`src/rtl/touch_debounce.sv`:
```
// rtl/touch_debounce.sv - touch pad synchroniser, debouncer and long-press detector
module touch_debounce #(
    parameter int DEB_CYCLES  = 1000000,
    parameter int LONG_CYCLES = 50000000
) (
    input  logic clk_50m,
    input  logic rst,
    input  logic touch_key,
    output logic key_level,
    output logic key_press,
    output logic key_release,
    output logic key_long,
    output logic key_hold
);

    localparam int DEB_W  = $clog2(DEB_CYCLES);
    localparam int LONG_W = $clog2(LONG_CYCLES);
    localparam logic [DEB_W-1:0]  DEB_LAST  = DEB_W'(DEB_CYCLES - 1);
    localparam logic [LONG_W-1:0] LONG_LAST = LONG_W'(LONG_CYCLES - 1);

    typedef enum logic [1:0] {
        IDLE        = 2'd0,
        PRESS_DEB   = 2'd1,
        PRESSED     = 2'd2,
        RELEASE_DEB = 2'd3
    } state_t;

    state_t             state_q, state_d;
    logic               s0_q, s0_d;
    logic               s1_q, s1_d;
    logic [DEB_W-1:0]   deb_cnt_q, deb_cnt_d;
    logic [LONG_W-1:0]  long_cnt_q, long_cnt_d;
    logic               key_level_q, key_level_d;
    logic               key_press_q, key_press_d;
    logic               key_release_q, key_release_d;
    logic               key_long_q, key_long_d;
    logic               key_hold_q, key_hold_d;

    // State register: sync chain, FSM, counters and registered outputs
    always_ff @(posedge clk_50m or posedge rst) begin
        if (rst) begin
            state_q       <= IDLE;
            s0_q          <= 1'b0;
            s1_q          <= 1'b0;
            deb_cnt_q     <= '0;
            long_cnt_q    <= '0;
            key_level_q   <= 1'b0;
            key_press_q   <= 1'b0;
            key_release_q <= 1'b0;
            key_long_q    <= 1'b0;
            key_hold_q    <= 1'b0;
        end else begin
            state_q       <= state_d;
            s0_q          <= s0_d;
            s1_q          <= s1_d;
            deb_cnt_q     <= deb_cnt_d;
            long_cnt_q    <= long_cnt_d;
            key_level_q   <= key_level_d;
            key_press_q   <= key_press_d;
            key_release_q <= key_release_d;
            key_long_q    <= key_long_d;
            key_hold_q    <= key_hold_d;
        end
    end

    // Next-state logic: stability counting, long-press timer and output pulses
    always_comb begin
        state_d       = state_q;
        s0_d          = touch_key;
        s1_d          = s0_q;
        deb_cnt_d     = deb_cnt_q;
        long_cnt_d    = long_cnt_q;
        key_level_d   = key_level_q;
        key_press_d   = 1'b0;
        key_release_d = 1'b0;
        key_long_d    = 1'b0;
        key_hold_d    = key_hold_q;

        // The long timer runs through release bounce so a shaky release
        // does not restart it; it saturates once the threshold is hit.
        if (state_q == PRESSED || state_q == RELEASE_DEB) begin
            if (long_cnt_q == LONG_LAST) begin
                if (!key_hold_q) begin
                    key_long_d = 1'b1;
                    key_hold_d = 1'b1;
                end
            end else begin
                long_cnt_d = long_cnt_q + LONG_W'(1);
            end
        end

        case (state_q)
            IDLE: begin
                if (s1_q) begin
                    state_d   = PRESS_DEB;
                    deb_cnt_d = '0;
                end
            end
            PRESS_DEB: begin
                if (!s1_q) begin
                    state_d   = IDLE;
                    deb_cnt_d = '0;
                end else if (deb_cnt_q == DEB_LAST) begin
                    state_d     = PRESSED;
                    deb_cnt_d   = '0;
                    key_level_d = 1'b1;
                    key_press_d = 1'b1;
                    long_cnt_d  = '0;
                end else begin
                    deb_cnt_d = deb_cnt_q + DEB_W'(1);
                end
            end
            PRESSED: begin
                if (!s1_q) begin
                    state_d   = RELEASE_DEB;
                    deb_cnt_d = '0;
                end
            end
            RELEASE_DEB: begin
                if (s1_q) begin
                    state_d   = PRESSED;
                    deb_cnt_d = '0;
                end else if (deb_cnt_q == DEB_LAST) begin
                    // Release wins over a coincident long-press threshold.
                    state_d       = IDLE;
                    deb_cnt_d     = '0;
                    key_level_d   = 1'b0;
                    key_release_d = 1'b1;
                    key_long_d    = 1'b0;
                    key_hold_d    = 1'b0;
                    long_cnt_d    = '0;
                end else begin
                    deb_cnt_d = deb_cnt_q + DEB_W'(1);
                end
            end
            default: begin
                state_d = IDLE;
            end
        endcase
    end

    assign key_level   = key_level_q;
    assign key_press   = key_press_q;
    assign key_release = key_release_q;
    assign key_long    = key_long_q;
    assign key_hold    = key_hold_q;

endmodule

```
`config.mk`:
```
export PLATFORM = asap7
export DESIGN_NAME = touch_debounce
export DESIGN_NICKNAME = d
export VERILOG_FILES = /design/src/rtl/touch_debounce.sv
export SDC_FILE = /design/constraint.sdc
export NUM_CORES = 1
export LEC_CHECK = 0
export BUFFER_PORTS_ARGS = -buffer_cell BUFx2_ASAP7_75t_R
export CAP_MARGIN = 20
export CORE_MARGIN = 1
export CORE_UTILIZATION = 58
export CORNER = BC
export CTS_BUF_LIST = BUFx8_ASAP7_75t_R
export DETAILED_ROUTE_END_ITERATION = 8
export PLACE_DENSITY_LB_ADDON = 0.2
export SYNTH_ARGS = -nofsm -noshare
export SYNTH_HDL_FRONTEND = slang
export SYNTH_SLANG_ARGS = --single-unit
```
`constraint.sdc`:
```
# times in ps, capacitances in fF
create_clock -name clk_50m -period 230 [get_ports clk_50m]
set_clock_uncertainty 10 [all_clocks]
set_input_delay 57.5 -clock clk_50m [delete_from_list [all_inputs] [get_ports clk_50m]]
set_output_delay 57.5 -clock clk_50m [all_outputs]
set_load 5 [all_outputs]
```
Yosys cells after proc, flatten, opt, wreduce, memory -nomap -nowiden
Cells that the tools add are included.
- add/sub/neg operators: 2
- reductions and logical operators: 6
- eq/ne operators: 13
- muxes and demuxes: 40
- operator list (kind ; number):
    26-bit two-way mux ; 5
    20-bit two-way mux ; 5
    20-bit case mux with 4 select lines ; 1
    26-bit case mux with 2 select lines ; 1
    26-bit by 1-bit adder with 26-bit output, second input constant ; 1
    26-bit == test, second input constant ; 1
    20-bit by 1-bit adder with 20-bit output, second input constant ; 1
    20-bit == test, second input constant ; 1
    1-bit two-way mux ; 20
    2-bit two-way mux ; 6
    2-bit inequality test, second input constant ; 5
    2-bit case mux with 4 select lines ; 1
    5-bit AND reduction ; 1
    2-bit == test, second input constant ; 2
    4-bit AND reduction ; 1
    3-bit by 2-bit inequality test with 1-bit output, second input constant ; 1
    3-bit inequality test, second input constant ; 1
    2-bit by 1-bit == test with 1-bit output, second input constant ; 1
    2-bit logical NOT ; 1
    2-bit by 1-bit inequality test with 1-bit output, second input constant ; 1
    1-bit case mux with 2 select lines ; 1
    2-bit AND reduction ; 1
    2-bit nonzero test ; 1
    1-bit logical OR ; 1
- bits of input ports: 3
- logic and storage cells: 71
- flip-flop bits (word level): 55
- output and inout port bits: 5

Depth between registers and ports, before layout
Gate-level depths: netlist of the first run.
- depth in word-level cells: 6
- mapped depth: 7
- depth with buffers taken out: 5

Worst setup path before layout of the first run
OpenSTA, ideal clock, no wires.
- path kind: register -> register
- from: register long_cnt_q[0]
- to: register long_cnt_q[23]
- arrival time: 209.1 ps
- path slack: -3.9 ps
- stages on the path, launching flop included: 7
- library setup time: 14.8 ps
- required time: 205.2 ps
- clock period less this slack: 233.9 ps
- path buffers: 1
- path through: DFFASRHQNx1 OR3x1 OR5x1 BUFx6f OR3x2 OAI21x1 AND3x2
- word-level cells in the longest chain between the ends: 6
- elaborated cells on any way between the ends: 8
- those cells by class: 1 x add/sub; 1 x eq/ne; 6 x mux
- ends and longest elaborated chain (element ; line ; text):
    from (decl) ; 32 ; logic [LONG_W-1:0] long_cnt_q, long_cnt_d;
    from (signal assigned) ; 57 ; long_cnt_q <= long_cnt_d;
    26-bit by 1-bit adder with 26-bit output or 26-bit == test (tied branches) ; 88, 82 ;
    26-bit two-way mux (*) ; 82 ; if (long_cnt_q == LONG_LAST) begin
    26-bit two-way mux (*) ; 81 ; if (state_q == PRESSED || state_q == RELEASE_DEB) begin
    26-bit two-way mux ; 103, 123 ;
    26-bit two-way mux (on tied branches) ; 120, 100 ;
    26-bit case mux with 2 select lines (*) ; 92 ; case (state_q)
    named net long_cnt_d[23] ; 32 ;
The timed path passes the listed nets; every way through them passes the cells marked *.
A chain may end at the register's enable or synchronous reset.

Worst setup path in the final report of the first run
- from: register long_cnt_q[2]
- to: register long_cnt_q[14]
Same word-level chain as after synthesis.

==> results of run 1 <==
## power groups by stage
stage	clock, uW	combinational [uW]	sequential [uW]
finish	206	40.5	204
floorplan	0	33.4	210
detailed placement	0	40.1	209
global route	216	43.0	204
global placement	0	39.7	209
CTS	208	40.1	204
## flip-flops by register name (all words and copies together) (netlist names)
signal and cells:
key_press 1, long_cnt_q 26, deb_cnt_q 20, key_release 1, key_hold 1, s0_q 1, key_level 1, s1_q 1
state_q 2, key_long 1
## layout make-up
cell class | count | area (um^2)
fill | 431 | 23.3
multi-input combinational | 210 | 21.6
sequential | 55 | 20.8
timing repair buffer | 40 | 3.57
tie | 55 | 2.41
tap | 64 | 1.87
inverter | 37 | 1.62
clock buffer | 5 | 0.875
clock inverter | 1 | 0.0437
## Yosys cell counts
library cell              n
AO21x1_ASAP7_75t_R       25
AND4x1_ASAP7_75t_R        6
OR2x4_ASAP7_75t_R         1
AND3x2_ASAP7_75t_R        1
BUFx4f_ASAP7_75t_R        1
BUFx6f_ASAP7_75t_R        2
AND5x1_ASAP7_75t_R        4
BUFx3_ASAP7_75t_R         5
OR4x1_ASAP7_75t_R        15
BUFx2_ASAP7_75t_R         7
OR5x2_ASAP7_75t_R         1
OA21x2_ASAP7_75t_R        8
XOR2x2_ASAP7_75t_R        3
NOR3x1_ASAP7_75t_R        6
AO221x2_ASAP7_75t_R       1
AND3x1_ASAP7_75t_R       22
NOR2x1_ASAP7_75t_R       13
AO32x1_ASAP7_75t_R        1
OA31x2_ASAP7_75t_R        1
OR4x2_ASAP7_75t_R         1
AO31x2_ASAP7_75t_R        1
OR3x1_ASAP7_75t_R        26
NAND2x1_ASAP7_75t_R      13
OR3x2_ASAP7_75t_R         2
AND2x2_ASAP7_75t_R        6
AOI21x1_ASAP7_75t_R       6
OR2x2_ASAP7_75t_R        11
DFFASRHQNx1_ASAP7_75t_R  55
OA211x2_ASAP7_75t_R       4
NAND3x1_ASAP7_75t_R       1
TIEHIx1_ASAP7_75t_R       1
OR5x1_ASAP7_75t_R         7
OAI21x1_ASAP7_75t_R      19
INVx1_ASAP7_75t_R        37
OAI22x1_ASAP7_75t_R       1
XNOR2x2_ASAP7_75t_R       3
AOI22x1_ASAP7_75t_R       1
## how the worst max path moves through the flow
stage                  startpoint             end  slack, ps  cells past startpoint
floorplan           long_cnt_q[2]  long_cnt_q[23]        0.5                      6
global placement    long_cnt_q[2]  long_cnt_q[14]          3                      5
detailed placement  long_cnt_q[3]  long_cnt_q[14]          2                      5
CTS                 long_cnt_q[3]  long_cnt_q[14]          6                      5
global route        long_cnt_q[3]  long_cnt_q[14]       0.05                      5
finish              long_cnt_q[2]  long_cnt_q[14]          6                      5
## kinds of logic (layout without fill, tap and decap cells)
| group | Yosys count | after routing | share of synthesized area (%) |
|---|---|---|---|
| DFF | 55 | 55 | 45.9 |
| and+or+nand+nor | 136 | 136 | 29.0 |
| AOI/OAI and AO/OA | 68 | 68 | 16.3 |
| other | 1 | 55 | 0.0963 |
| buffers and inverters | 52 | 83 | 6.55 |
| xor gates and xnor gates | 6 | 6 | 2.12 |
## layer usage
layer	vias up	track usage, %
M1	1233	-
M2	1844	21.0
M3	137	15.0
M4	7	1.37
M5	0	1.77
M6	0	0
M7	-	0
## cell usage in the layout (no fill, tap or decap), types with 2 or more instances in the layout
| master | n |
|---|---|
| BUFx3_ASAP7_75t_R | 30 |
| AND3x1_ASAP7_75t_R | 22 |
| OR2x2_ASAP7_75t_R | 11 |
| XNOR2x2_ASAP7_75t_R | 3 |
| BUFx8_ASAP7_75t_R | 5 |
| BUFx2_ASAP7_75t_R | 7 |
| XOR2x2_ASAP7_75t_R | 3 |
| DFFASRHQNx1_ASAP7_75t_R | 55 |
| AO21x1_ASAP7_75t_R | 25 |
| AOI21x1_ASAP7_75t_R | 6 |
| OAI21x1_ASAP7_75t_R | 19 |
| OR4x1_ASAP7_75t_R | 15 |
| BUFx6f_ASAP7_75t_R | 3 |
| OA211x2_ASAP7_75t_R | 4 |
| NOR2x1_ASAP7_75t_R | 13 |
| OR3x2_ASAP7_75t_R | 2 |
| NAND2x1_ASAP7_75t_R | 13 |
| NOR3x1_ASAP7_75t_R | 6 |
| AND5x1_ASAP7_75t_R | 4 |
| AND2x2_ASAP7_75t_R | 6 |
| OR3x1_ASAP7_75t_R | 26 |
| INVx1_ASAP7_75t_R | 38 |
| OR5x2_ASAP7_75t_R | 2 |
| AND4x1_ASAP7_75t_R | 6 |
| OR5x1_ASAP7_75t_R | 6 |
| TIEHIx1_ASAP7_75t_R | 55 |
| OA21x2_ASAP7_75t_R | 8 |
## per-stage QoR
stage | util, % | hold WS (ps)
floorplan | - | 20.8
global placement | 68.2 | 21.2
detailed placement | 68.2 | 21.7
CTS | 69.4 | 7.93
global route | 69.4 | 6.72
finish | 69.4 | 7.76
==> results_tabular.tex, run 1 <==
\begin{tabular}{lr}
\hline
Metric & Value \\
\hline
\multicolumn{2}{l}{\textbf{Power and ir drop}} \\
Maximum resistive drop on vdd & approximately 3.6 mV \\
Cell Int Power & between 300 and 400 uW \\
Net Sw Frac & a little under a third \\
Overall power after layout & roughly 450 uW \\
Power share of the clock group & 45.7\% \\
Switching pwr & between 100 and 150 uW \\
Power density relative to cell area & between 8000 and 9000 nW/um\^{}2 \\
Relative contribution of sequential cells to total power & a little under half \\
Part of the total power dissipated in combinational logic & 9.0\% \\
Static leakage & 0.0270 uW \\
\multicolumn{2}{l}{\textbf{Critical path}} \\
Kind of end point of the critical path & register \\
Class of the most critical setup path & register to register \\
Number of cells on the worst reg-to-reg path & 5 \\
Critical register-to-register path endpoint & long\_cnt\_q[14] \\
Critical Path RT & about 240 ps \\
Worst path cell trace & OR3x1 -> OR5x2 -> OR4x1 -> XOR2x2 -> AND2x2 \\
CP peak stage delay & 53 ps \\
Minimum setup slack among reg-to-reg paths & between 5 and 6 ps \\
Crit path DAT & between 200 and 250 ps \\
Library cell contributing the largest single delay on the critical path & OR5x2\_ASAP7\_75t\_R \\
Number of buffer and inverter stages on the critical path & 0 \\
Kind of cell adding the most delay to the critical path & simple AND/OR/NAND/NOR gates \\
Startpoint type of the worst setup path & register \\
Start of the worst register-to-register path & long\_cnt\_q[2] \\
Top fanout value on the critical path & 11 \\
\multicolumn{2}{l}{\textbf{GRT}} \\
Global router's overall resource usage & under 10\% \\
Aggregate global routing overflow & 0 \\
Global-route wire length before repair & approximately 1.3 mm \\
Maximum number of pins on one net before global-route repair & 56 \\
Vias in the first global route & 2876 \\
\multicolumn{2}{l}{\textbf{STA}} \\
Final setup fails & 0 \\
Fmax & 4450 MHz \\
Worst slew pin tran & around 88 ps \\
Final Max Slew Viols & 0 \\
Final count of hold timing violations & 0 \\
RSZ-0062 raised after global routing & false \\
Crit path setup slack, layout & approximately 5.5 ps \\
Post-layout min period & $\sim$220 ps \\
Rel. slew slack & 72.5\% \\
Final clock period utilization by the worst path & 97.6\% \\
Total negative slack for setup checks & 0 ps \\
\multicolumn{2}{l}{\textbf{Clocking}} \\
Clk sinks & 55 \\
Resize count post-CTS & 1 \\
Post-CTS Repair Setup Buffers & 0 \\
Deepest level of the CTS H-tree & 2 \\
CTS buffer count & 5 \\
Bufs on Longest Clock Path & 2 \\
TritonCTS clock tree & done \\
Clk Latency, worst-skew pair & around 39 ps \\
Clock-pin slew on the worst setup and hold paths & between 10 and 15 ps \\
Root Buffer & BUFx8\_ASAP7\_75t\_R \\
Number of hold buffers added after CTS & 0 \\
\multicolumn{2}{l}{\textbf{Synthesis}} \\
Proportion of netlist area held by the largest area contributor & 45.9\% \\
Area leader, netlist & DFFASRHQNx1\_ASAP7\_75t\_R \\
Synthesized area per cell & about 0.14 um\^{}2 \\
Synthesized cell area & around 45 um\^{}2 \\
Synthesis-stage register bit count & 55 \\
Number of unique standard cell types used by synthesis & 37 \\
Synthesized netlist cell count & around 320 \\
Share of the yosys chip area belonging to registers & 45.9\% \\
Largest cells by area after synthesis & DFFASRHQNx1\_ASAP7\_75t\_R 46\%, OR3x1\_ASAP7\_75t\_R 5.0\%, OAI21x1\_ASAP7\_75t\_R 4.9\% \\
Count of warnings emitted by yosys & 1 \\
\multicolumn{2}{l}{\textbf{Drt}} \\
Post-detailed-route DRC marker count & 0 \\
Final ANT Viol Nets & 0 \\
Routed wire length on M4 & a little over 60 um \\
Number of vias in the routed layout & 3221 \\
Iter 0 DRT Violations & 55 \\
Top routing layer used & M5 \\
Number of iterations in the first detailed-routing pass & 3 \\
Detailed-routing wirelength on M2 & approximately 320 um \\
Routed len/inst & between 1.5 and 2 um \\
M3 Routed Length & about 360 um \\
Wirelength, routed & $\sim$750 um \\
Routed via count divided by cell count & 6.90 \\
\multicolumn{2}{l}{\textbf{Placement}} \\
Worst-case setup slack after placement & 1.85 ps \\
Dpl cells & 461 \\
Placed inst area & between 50 and 60 um\^{}2 \\
Global placer's final weighted congestion & around 0.57 \\
Count of buffers from port buffering & 7 \\
Detailed placer's ending HPWL & 553 um \\
\multicolumn{2}{l}{\textbf{Min path}} \\
Hold WC Path Type & input port to register \\
Number of cells on the worst hold path & 1 \\
Min-Delay Startpoint & touch\_key \\
Worst Hold Path EP & s0\_q \\
\multicolumn{2}{l}{\textbf{Cells and area}} \\
Count of non-filler cells in the finished layout & 467 \\
Share of post-route cells with drive strength above 1 & between 20 and 25\% \\
Nets & between 400 and 500 \\
Area added between synthesis and finish & 16.2\% \\
Antenna cell count & 0 \\
Cell area after layout & between 50 and 60 um\^{}2 \\
\multicolumn{2}{l}{\textbf{Job}} \\
Number of violations of the max-capacitance limit & 0 \\
\multicolumn{2}{l}{\textbf{Die}} \\
Area of the core & 76.0 um\^{}2 \\
Die footprint & 118 um\^{}2 \\
Width of the chip & about 11 um \\
Die span in y & around 11 um \\
Row cnt & 32 \\
Starting utilization of the core area & 59.7\% \\
Ports placed on the boundary & 8 \\
\multicolumn{2}{l}{\textbf{Status}} \\
Result of the run & completed \\
\hline
\end{tabular}
No activity file was read; power rests on OpenSTA's default activity.
==> run 2, diff against run 1 <==
--- a/config.mk
+++ b/config.mk
@@ -7,12 +7,14 @@
 export LEC_CHECK = 0
 export BUFFER_PORTS_ARGS = -buffer_cell BUFx2_ASAP7_75t_R
 export CAP_MARGIN = 20
+export CORE_ASPECT_RATIO = 1.5
 export CORE_MARGIN = 1
 export CORE_UTILIZATION = 58
 export CORNER = BC
 export CTS_BUF_LIST = BUFx8_ASAP7_75t_R
 export DETAILED_ROUTE_END_ITERATION = 8
 export PLACE_DENSITY_LB_ADDON = 0.2
+export RECOVER_POWER = 100
 export SYNTH_ARGS = -nofsm -noshare
 export SYNTH_HDL_FRONTEND = slang
 export SYNTH_SLANG_ARGS = --single-unit
==> run 2 against run 1 <==
Worst hold slack got worse by 1.2 ps. Sequential share of layout area decreased by 0.79 points. Global-route usage increased by 0.85 points. Design area increased by 2.0%. Utilization increased by 1.8 points. Wire length increased by 10%. Combinational power decreased by 3%. Maximum frequency decreased by 0.29%. Clock power increased by 20%. Cell count increased by 4.7%. Largest power group unchanged. Non-clock buffer count increased by 6. Via count increased by 0.62%.
==> results_tabular.tex, run 2 (synthesized netlist as in run 1, its figures left out) <==
\begin{tabular}{lr}
\hline
Metric & Value \\
\hline
\multicolumn{2}{l}{\textbf{STA}} \\
Worst hold slack & $\sim$6.5 ps \\
Final setup fails & 0 \\
Worst slew pin tran & roughly 170 ps \\
Final clock period utilization by the worst path & between 90\% and 100\% \\
Total negative slack for setup checks & 0 ps \\
Post-layout min period & around 230 ps \\
Final Max Slew Viols & 0 \\
Final count of hold timing violations & 0 \\
Rel. slew slack & roughly 45\% \\
Fmax & roughly 4400 MHz \\
RSZ-0062 raised after global routing & false \\
\multicolumn{2}{l}{\textbf{Cells and area}} \\
Share of post-route cells with drive strength above 1 & around a quarter \\
Commonest cells after routing, fill and taps aside & 55 x DFFASRHQNx1\_ASAP7\_75t\_R, 55 x TIEHIx1\_ASAP7\_75t\_R, 37 x INVx1\_ASAP7\_75t\_R, 33 x BUFx3\_ASAP7\_75t\_R \\
Antenna cell count & 0 \\
Area added between synthesis and finish & 18.6\% \\
Cell area after layout & around 54 um\^{}2 \\
Largest registers & long\_cnt\_q (26), deb\_cnt\_q (20), state\_q (2) \\
Top reg by flops & long\_cnt\_q \\
Core utilization of the finished layout & a little under three quarters \\
Largest register FFs & 26 \\
Nets & about 410 \\
\multicolumn{2}{l}{\textbf{Min path}} \\
Worst Hold Path EP & s0\_q \\
Number of cells on the worst hold path & 1 \\
Hold WC Path Type & input port to register \\
Min-Delay Startpoint & touch\_key \\
\multicolumn{2}{l}{\textbf{Power and ir drop}} \\
Maximum resistive drop on vdd & about 6.5 mV \\
Power density relative to cell area & a little over 9000 nW/um\^{}2 \\
Static leakage & between 0.02 and 0.03 uW \\
Overall power after layout & between 400 and 500 uW \\
\multicolumn{2}{l}{\textbf{Clocking}} \\
Root Buffer & BUFx8\_ASAP7\_75t\_R \\
CTS buffer count & 5 \\
Bufs on Longest Clock Path & 2 \\
Clk Latency, worst-skew pair & between 30 and 40 ps \\
Deepest level of the CTS H-tree & 2 \\
Post-CTS Repair Setup Buffers & 0 \\
TritonCTS clock tree & done \\
Clk sinks & 55 \\
Clock-pin slew on the worst setup and hold paths & between 15 and 20 ps \\
\multicolumn{2}{l}{\textbf{Drt}} \\
Routed wire length on M4 & approximately 50 um \\
Final ANT Viol Nets & 0 \\
M3 Routed Length & 502 um \\
Iter 0 DRT Violations & 74 \\
Number of vias in the routed layout & approximately 3200 \\
Routed len/inst & 1.69 um \\
Number of iterations in the first detailed-routing pass & 4 \\
Routed via count divided by cell count & approximately 6.6 \\
Detailed-routing wirelength on M2 & roughly 250 um \\
Wirelength, routed & approximately 830 um \\
Post-detailed-route DRC marker count & 0 \\
\multicolumn{2}{l}{\textbf{GRT}} \\
Global router's overall resource usage & between 8 and 9\% \\
Aggregate global routing overflow & 0 \\
Maximum number of pins on one net before global-route repair & 56 \\
Global-route wire length before repair & about 1.4 mm \\
Vias in the first global route & 3118 \\
\multicolumn{2}{l}{\textbf{Die}} \\
Die footprint & 118 um\^{}2 \\
Starting utilization of the core area & around 60\% \\
Die span in y & around 13 um \\
Ports placed on the boundary & 8 \\
Width of the chip & between 9 and 10 um \\
Area of the core & between 70 and 80 um\^{}2 \\
Row cnt & 39 \\
\multicolumn{2}{l}{\textbf{Critical path}} \\
Library cell contributing the largest single delay on the critical path & DFFASRHQNx1\_ASAP7\_75t\_R \\
CP peak stage delay & roughly 54 ps \\
Minimum setup slack among reg-to-reg paths & about 4.9 ps \\
Top fanout value on the critical path & 5 \\
Start of the worst register-to-register path & long\_cnt\_q[22] \\
Number of buffer and inverter stages on the critical path & 0 \\
Number of cells on the worst reg-to-reg path & 5 \\
Critical register-to-register path endpoint & long\_cnt\_q[4] \\
Worst path cell trace & OR4x1 -> OR5x1 -> OR4x1 -> AO21x1 -> OA211x2 \\
Kind of end point of the critical path & register \\
Critical Path RT & approximately 250 ps \\
Crit path DAT & 248 ps \\
Cell type with the highest occurrence count on the critical path & OR4x1\_ASAP7\_75t\_R \\
Startpoint type of the worst setup path & register \\
Class of the most critical setup path & register to register \\
Kind of cell adding the most delay to the critical path & simple AND/OR/NAND/NOR gates \\
\multicolumn{2}{l}{\textbf{Placement}} \\
Global placer's final weighted congestion & around 0.58 \\
Count of buffers from port buffering & 7 \\
Placed inst area & approximately 53 um\^{}2 \\
Detailed placer's ending HPWL & 623 um \\
\multicolumn{2}{l}{\textbf{Job}} \\
Number of violations of the max-capacitance limit & 0 \\
\multicolumn{2}{l}{\textbf{Status}} \\
Result of the run & completed \\
\hline
\end{tabular}
run 2: cell count changes in the layout (fill, tap and decap cells not counted), sizes merged:
cell	delta
INV	+1
BUF	+7
run 2: metrics by stage:
| stage | setup slack [ps] | instances |
|---|---|---|
| final | 4.87 | 489 |
| after global placement | 4.86 | 481 |
| after detailed placement | 2.93 | 481 |
| after global routing | 0.0133 | 489 |
| after floorplan | 0.483 | 372 |
| after CTS | 0.178 | 489 |
run 2: layout make-up:
| type | instances | area [um^2] |
|---|---|---|
| inverter | 37 | 1.62 |
| tap | 78 | 2.27 |
| multi-input combinational | 210 | 21.6 |
| clock inverter | 2 | 0.190 |
| clock buffer | 6 | 1.05 |
| tie | 55 | 2.41 |
| fill | 415 | 21.8 |
| timing repair buffer | 46 | 3.91 |
| sequential | 55 | 20.8 |
run 2: how the worst max path moves through the flow:
stage	start	to	slack (ps)	cells past startpoint
after CTS	deb_cnt_q[0]	long_cnt_q[20]	0.2	5
after floorplan	long_cnt_q[2]	long_cnt_q[23]	0.5	6
after global routing	long_cnt_q[3]	long_cnt_q[14]	0.01	6
after global placement	deb_cnt_q[0]	long_cnt_q[20]	5	5
final	long_cnt_q[22]	long_cnt_q[4]	5	5
after detailed placement	deb_cnt_q[0]	long_cnt_q[20]	3	5
run 2: layer usage:
metal,global-route usage (%),part of all wire [%]
M7,0,0
M6,0,0
M5,2.56,2.4
M4,1.37,5.9
M3,22.2,61
M2,15.9,31
run 2: report_power, final:
| part | internal [uW] | switching (uW) | leakage, uW |
|---|---|---|---|
| registers | 202 | 2.19 | 0.00553 |
| logic | 10.9 | 28.2 | 0.0214 |
| clock network | 125 | 122 | 0.00106 |
| total | 338 | 152 | 0.0280 |
run 2: repair_timing:
item                                    4_1_cts  5_1_grt
gates resized for setup                       0        2
hold buffers                                  0        0
endpoints found under the setup margin        0       22
==> run 3, diff against run 2 <==
--- a/config.mk
+++ b/config.mk
@@ -9,7 +9,7 @@
 export CAP_MARGIN = 20
 export CORE_ASPECT_RATIO = 1.5
 export CORE_MARGIN = 1
-export CORE_UTILIZATION = 58
+export CORE_UTILIZATION = 60
 export CORNER = BC
 export CTS_BUF_LIST = BUFx8_ASAP7_75t_R
 export DETAILED_ROUTE_END_ITERATION = 8
==> constraint.sdc (replaced) <==
# times in ps, capacitances in fF
create_clock -name clk_50m -period 220 [get_ports clk_50m]
set_clock_uncertainty 10 [all_clocks]
set_input_delay 55 -clock clk_50m [delete_from_list [all_inputs] [get_ports clk_50m]]
set_output_delay 55 -clock clk_50m [all_outputs]
set_load 5 [all_outputs]
==> run 3 against run 2 <==
Register-to-register slack got worse by 3 ps. Clock power decreased by 2%. Setup slack got worse by 2.9 ps. Wire length increased by 2.3%. Non-clock buffer count increased by 9. Sequential share of layout area decreased by 0.81 points.
==> results_tabular.tex, run 3 (synthesized netlist as in run 1, its figures left out) <==
\begin{tabular}{lr}
\hline
Metric & Value \\
\hline
\multicolumn{2}{l}{\textbf{Cells and area}} \\
Commonest cells after routing, fill and taps aside & 55 x DFFASRHQNx1\_ASAP7\_75t\_R, 55 x TIEHIx1\_ASAP7\_75t\_R, 41 x BUFx3\_ASAP7\_75t\_R, 37 x INVx1\_ASAP7\_75t\_R \\
Antenna cell count & 0 \\
Core utilization of the finished layout & between 70\% and 80\% \\
Nets & between 400 and 500 \\
Largest register FFs & 26 \\
Cell area after layout & approximately 55 um\^{}2 \\
Top reg by flops & long\_cnt\_q \\
Area added between synthesis and finish & 21.2\% \\
Share of post-route cells with drive strength above 1 & between 20\% and 30\% \\
Largest registers & long\_cnt\_q (26), deb\_cnt\_q (20), state\_q (2) \\
\multicolumn{2}{l}{\textbf{Power and ir drop}} \\
Maximum resistive drop on vdd & 4.03 mV \\
Power density relative to cell area & between 9000 and 10000 nW/um\^{}2 \\
Static leakage & 0.0296 uW \\
\multicolumn{2}{l}{\textbf{Drt}} \\
Final ANT Viol Nets & 0 \\
Number of iterations in the first detailed-routing pass & 4 \\
Wirelength, routed & approximately 850 um \\
Number of vias in the routed layout & 3262 \\
Routed len/inst & roughly 1.7 um \\
Routed via count divided by cell count & about 6.5 \\
Post-detailed-route DRC marker count & 0 \\
Iter 0 DRT Violations & 40 \\
\multicolumn{2}{l}{\textbf{STA}} \\
RSZ-0062 raised after global routing & true \\
Crit path setup slack, layout & $\sim$1.9 ps \\
Rel. slew slack & between 60\% and 70\% \\
Fmax & between 4000 and 5000 MHz \\
Final setup fails & 0 \\
Worst hold slack & $\sim$4.3 ps \\
Final count of hold timing violations & 0 \\
Final Max Slew Viols & 0 \\
Worst slew pin tran & approximately 130 ps \\
Post-layout min period & around 220 ps \\
Total negative slack for setup checks & 0 ps \\
Final clock period utilization by the worst path & 99.1\% \\
\multicolumn{2}{l}{\textbf{GRT}} \\
Global-route wire length before repair & $\sim$1.4 mm \\
Aggregate global routing overflow & 0 \\
Global router's overall resource usage & roughly a tenth \\
Maximum number of pins on one net before global-route repair & a little over 40 \\
Vias in the first global route & 3173 \\
\multicolumn{2}{l}{\textbf{Status}} \\
Result of the run & completed \\
\multicolumn{2}{l}{\textbf{Min path}} \\
Hold WC Path Type & input port to register \\
\multicolumn{2}{l}{\textbf{Critical path}} \\
Top fanout value on the critical path & 7 \\
Kind of cell adding the most delay to the critical path & simple AND/OR/NAND/NOR gates \\
Library cell contributing the largest single delay on the critical path & OR5x2\_ASAP7\_75t\_R \\
Crit path DAT & 234 ps \\
Worst path cell trace & OR5x2 -> OR3x2 -> OR5x1 -> OAI21x1 -> OA21x2 \\
Critical Path RT & roughly 240 ps \\
Minimum setup slack among reg-to-reg paths & between 1.5 and 2 ps \\
Startpoint type of the worst setup path & register \\
CP peak stage delay & around 50 ps \\
Kind of end point of the critical path & register \\
Class of the most critical setup path & register to register \\
Number of buffer and inverter stages on the critical path & 0 \\
\multicolumn{2}{l}{\textbf{Placement}} \\
Count of buffers from port buffering & 7 \\
Global placer's final weighted congestion & around 0.58 \\
Placed inst area & 53.3 um\^{}2 \\
Detailed placer's ending HPWL & between 600 and 700 um \\
Worst-case setup slack after placement & -0.380 ps \\
\multicolumn{2}{l}{\textbf{Die}} \\
Ports placed on the boundary & 8 \\
Area of the core & approximately 74 um\^{}2 \\
Starting utilization of the core area & about three fifths \\
Die footprint & 115 um\^{}2 \\
Die span in y & 12.7 um \\
Width of the chip & slightly above 9 um \\
Row cnt & 39 \\
\multicolumn{2}{l}{\textbf{Clocking}} \\
Bufs on Longest Clock Path & 2 \\
Clk sinks & 55 \\
Deepest level of the CTS H-tree & 2 \\
CTS buffer count & 5 \\
TritonCTS clock tree & done \\
Clk Latency, worst-skew pair & between 30 and 40 ps \\
Number of hold buffers added after CTS & 0 \\
Clock-pin slew on the worst setup and hold paths & $\sim$16 ps \\
Root Buffer & BUFx8\_ASAP7\_75t\_R \\
\multicolumn{2}{l}{\textbf{Job}} \\
Number of violations of the max-capacitance limit & 0 \\
\hline
\end{tabular}
[run 3: power by group]
| group | switching [uW] | total, uW | internal [uW] | leakage [uW] |
|---|---|---|---|---|
| Clock | 130 | 241 | 111 | 0.000924 |
| Sequential | 1.94 | 213 | 211 | 0.00553 |
| Combinational | 30.3 | 43.5 | 13.2 | 0.0232 |
[run 3: per-stage QoR]
stage	power, uW	std cells
floorplan	254	372
global placement	262	486
detailed placement	262	486
CTS	501	494
global route	513	499
finish	497	499
[run 3: layout make-up]
cell class / count / area [um^2]
Timing Repair Buffer: 55 / 4.90
Tap cell: 78 / 2.27
Inverter: 37 / 1.62
Tie cell: 55 / 2.41
Clock inverter: 3 / 0.233
Sequential cell: 55 / 20.8
Fill cell: 400 / 19.5
Multi-Input combinational cell: 211 / 21.9
Clock buffer: 5 / 0.875
[run 3: worst paths after layout]
path,startpoint,end,cells past startpoint
setup / recovery,deb_cnt_q[2],deb_cnt_q[17],5
hold / removal,touch_key,s0_q,1
setup reg to reg,deb_cnt_q[2],deb_cnt_q[17],5
hold reg to reg,s0_q,s1_q,1
max in group asynchronous,rst,long_cnt_q[8],3
min in group asynchronous,rst,deb_cnt_q[14],3
[run 3: repair_timing]
action | CTS | global route
setup buffers | 0 | 4
cloned | 0 | 1
pin swaps | 0 | 3
resized for setup | 1 | 2
setup endpoints to repair | 1 | 14
[run 3: routing by layer]
layer	vias to the layer above	wire, um	GRT usage, %	share of wire (%)
M1	1271	-	-	-
M2	1836	268	17.8	32
M3	139	517	23.0	61
M4	16	45	1.52	5.3
M5	0	15	2.44	1.8
M6	0	0	0	0
M7	-	0	0	0
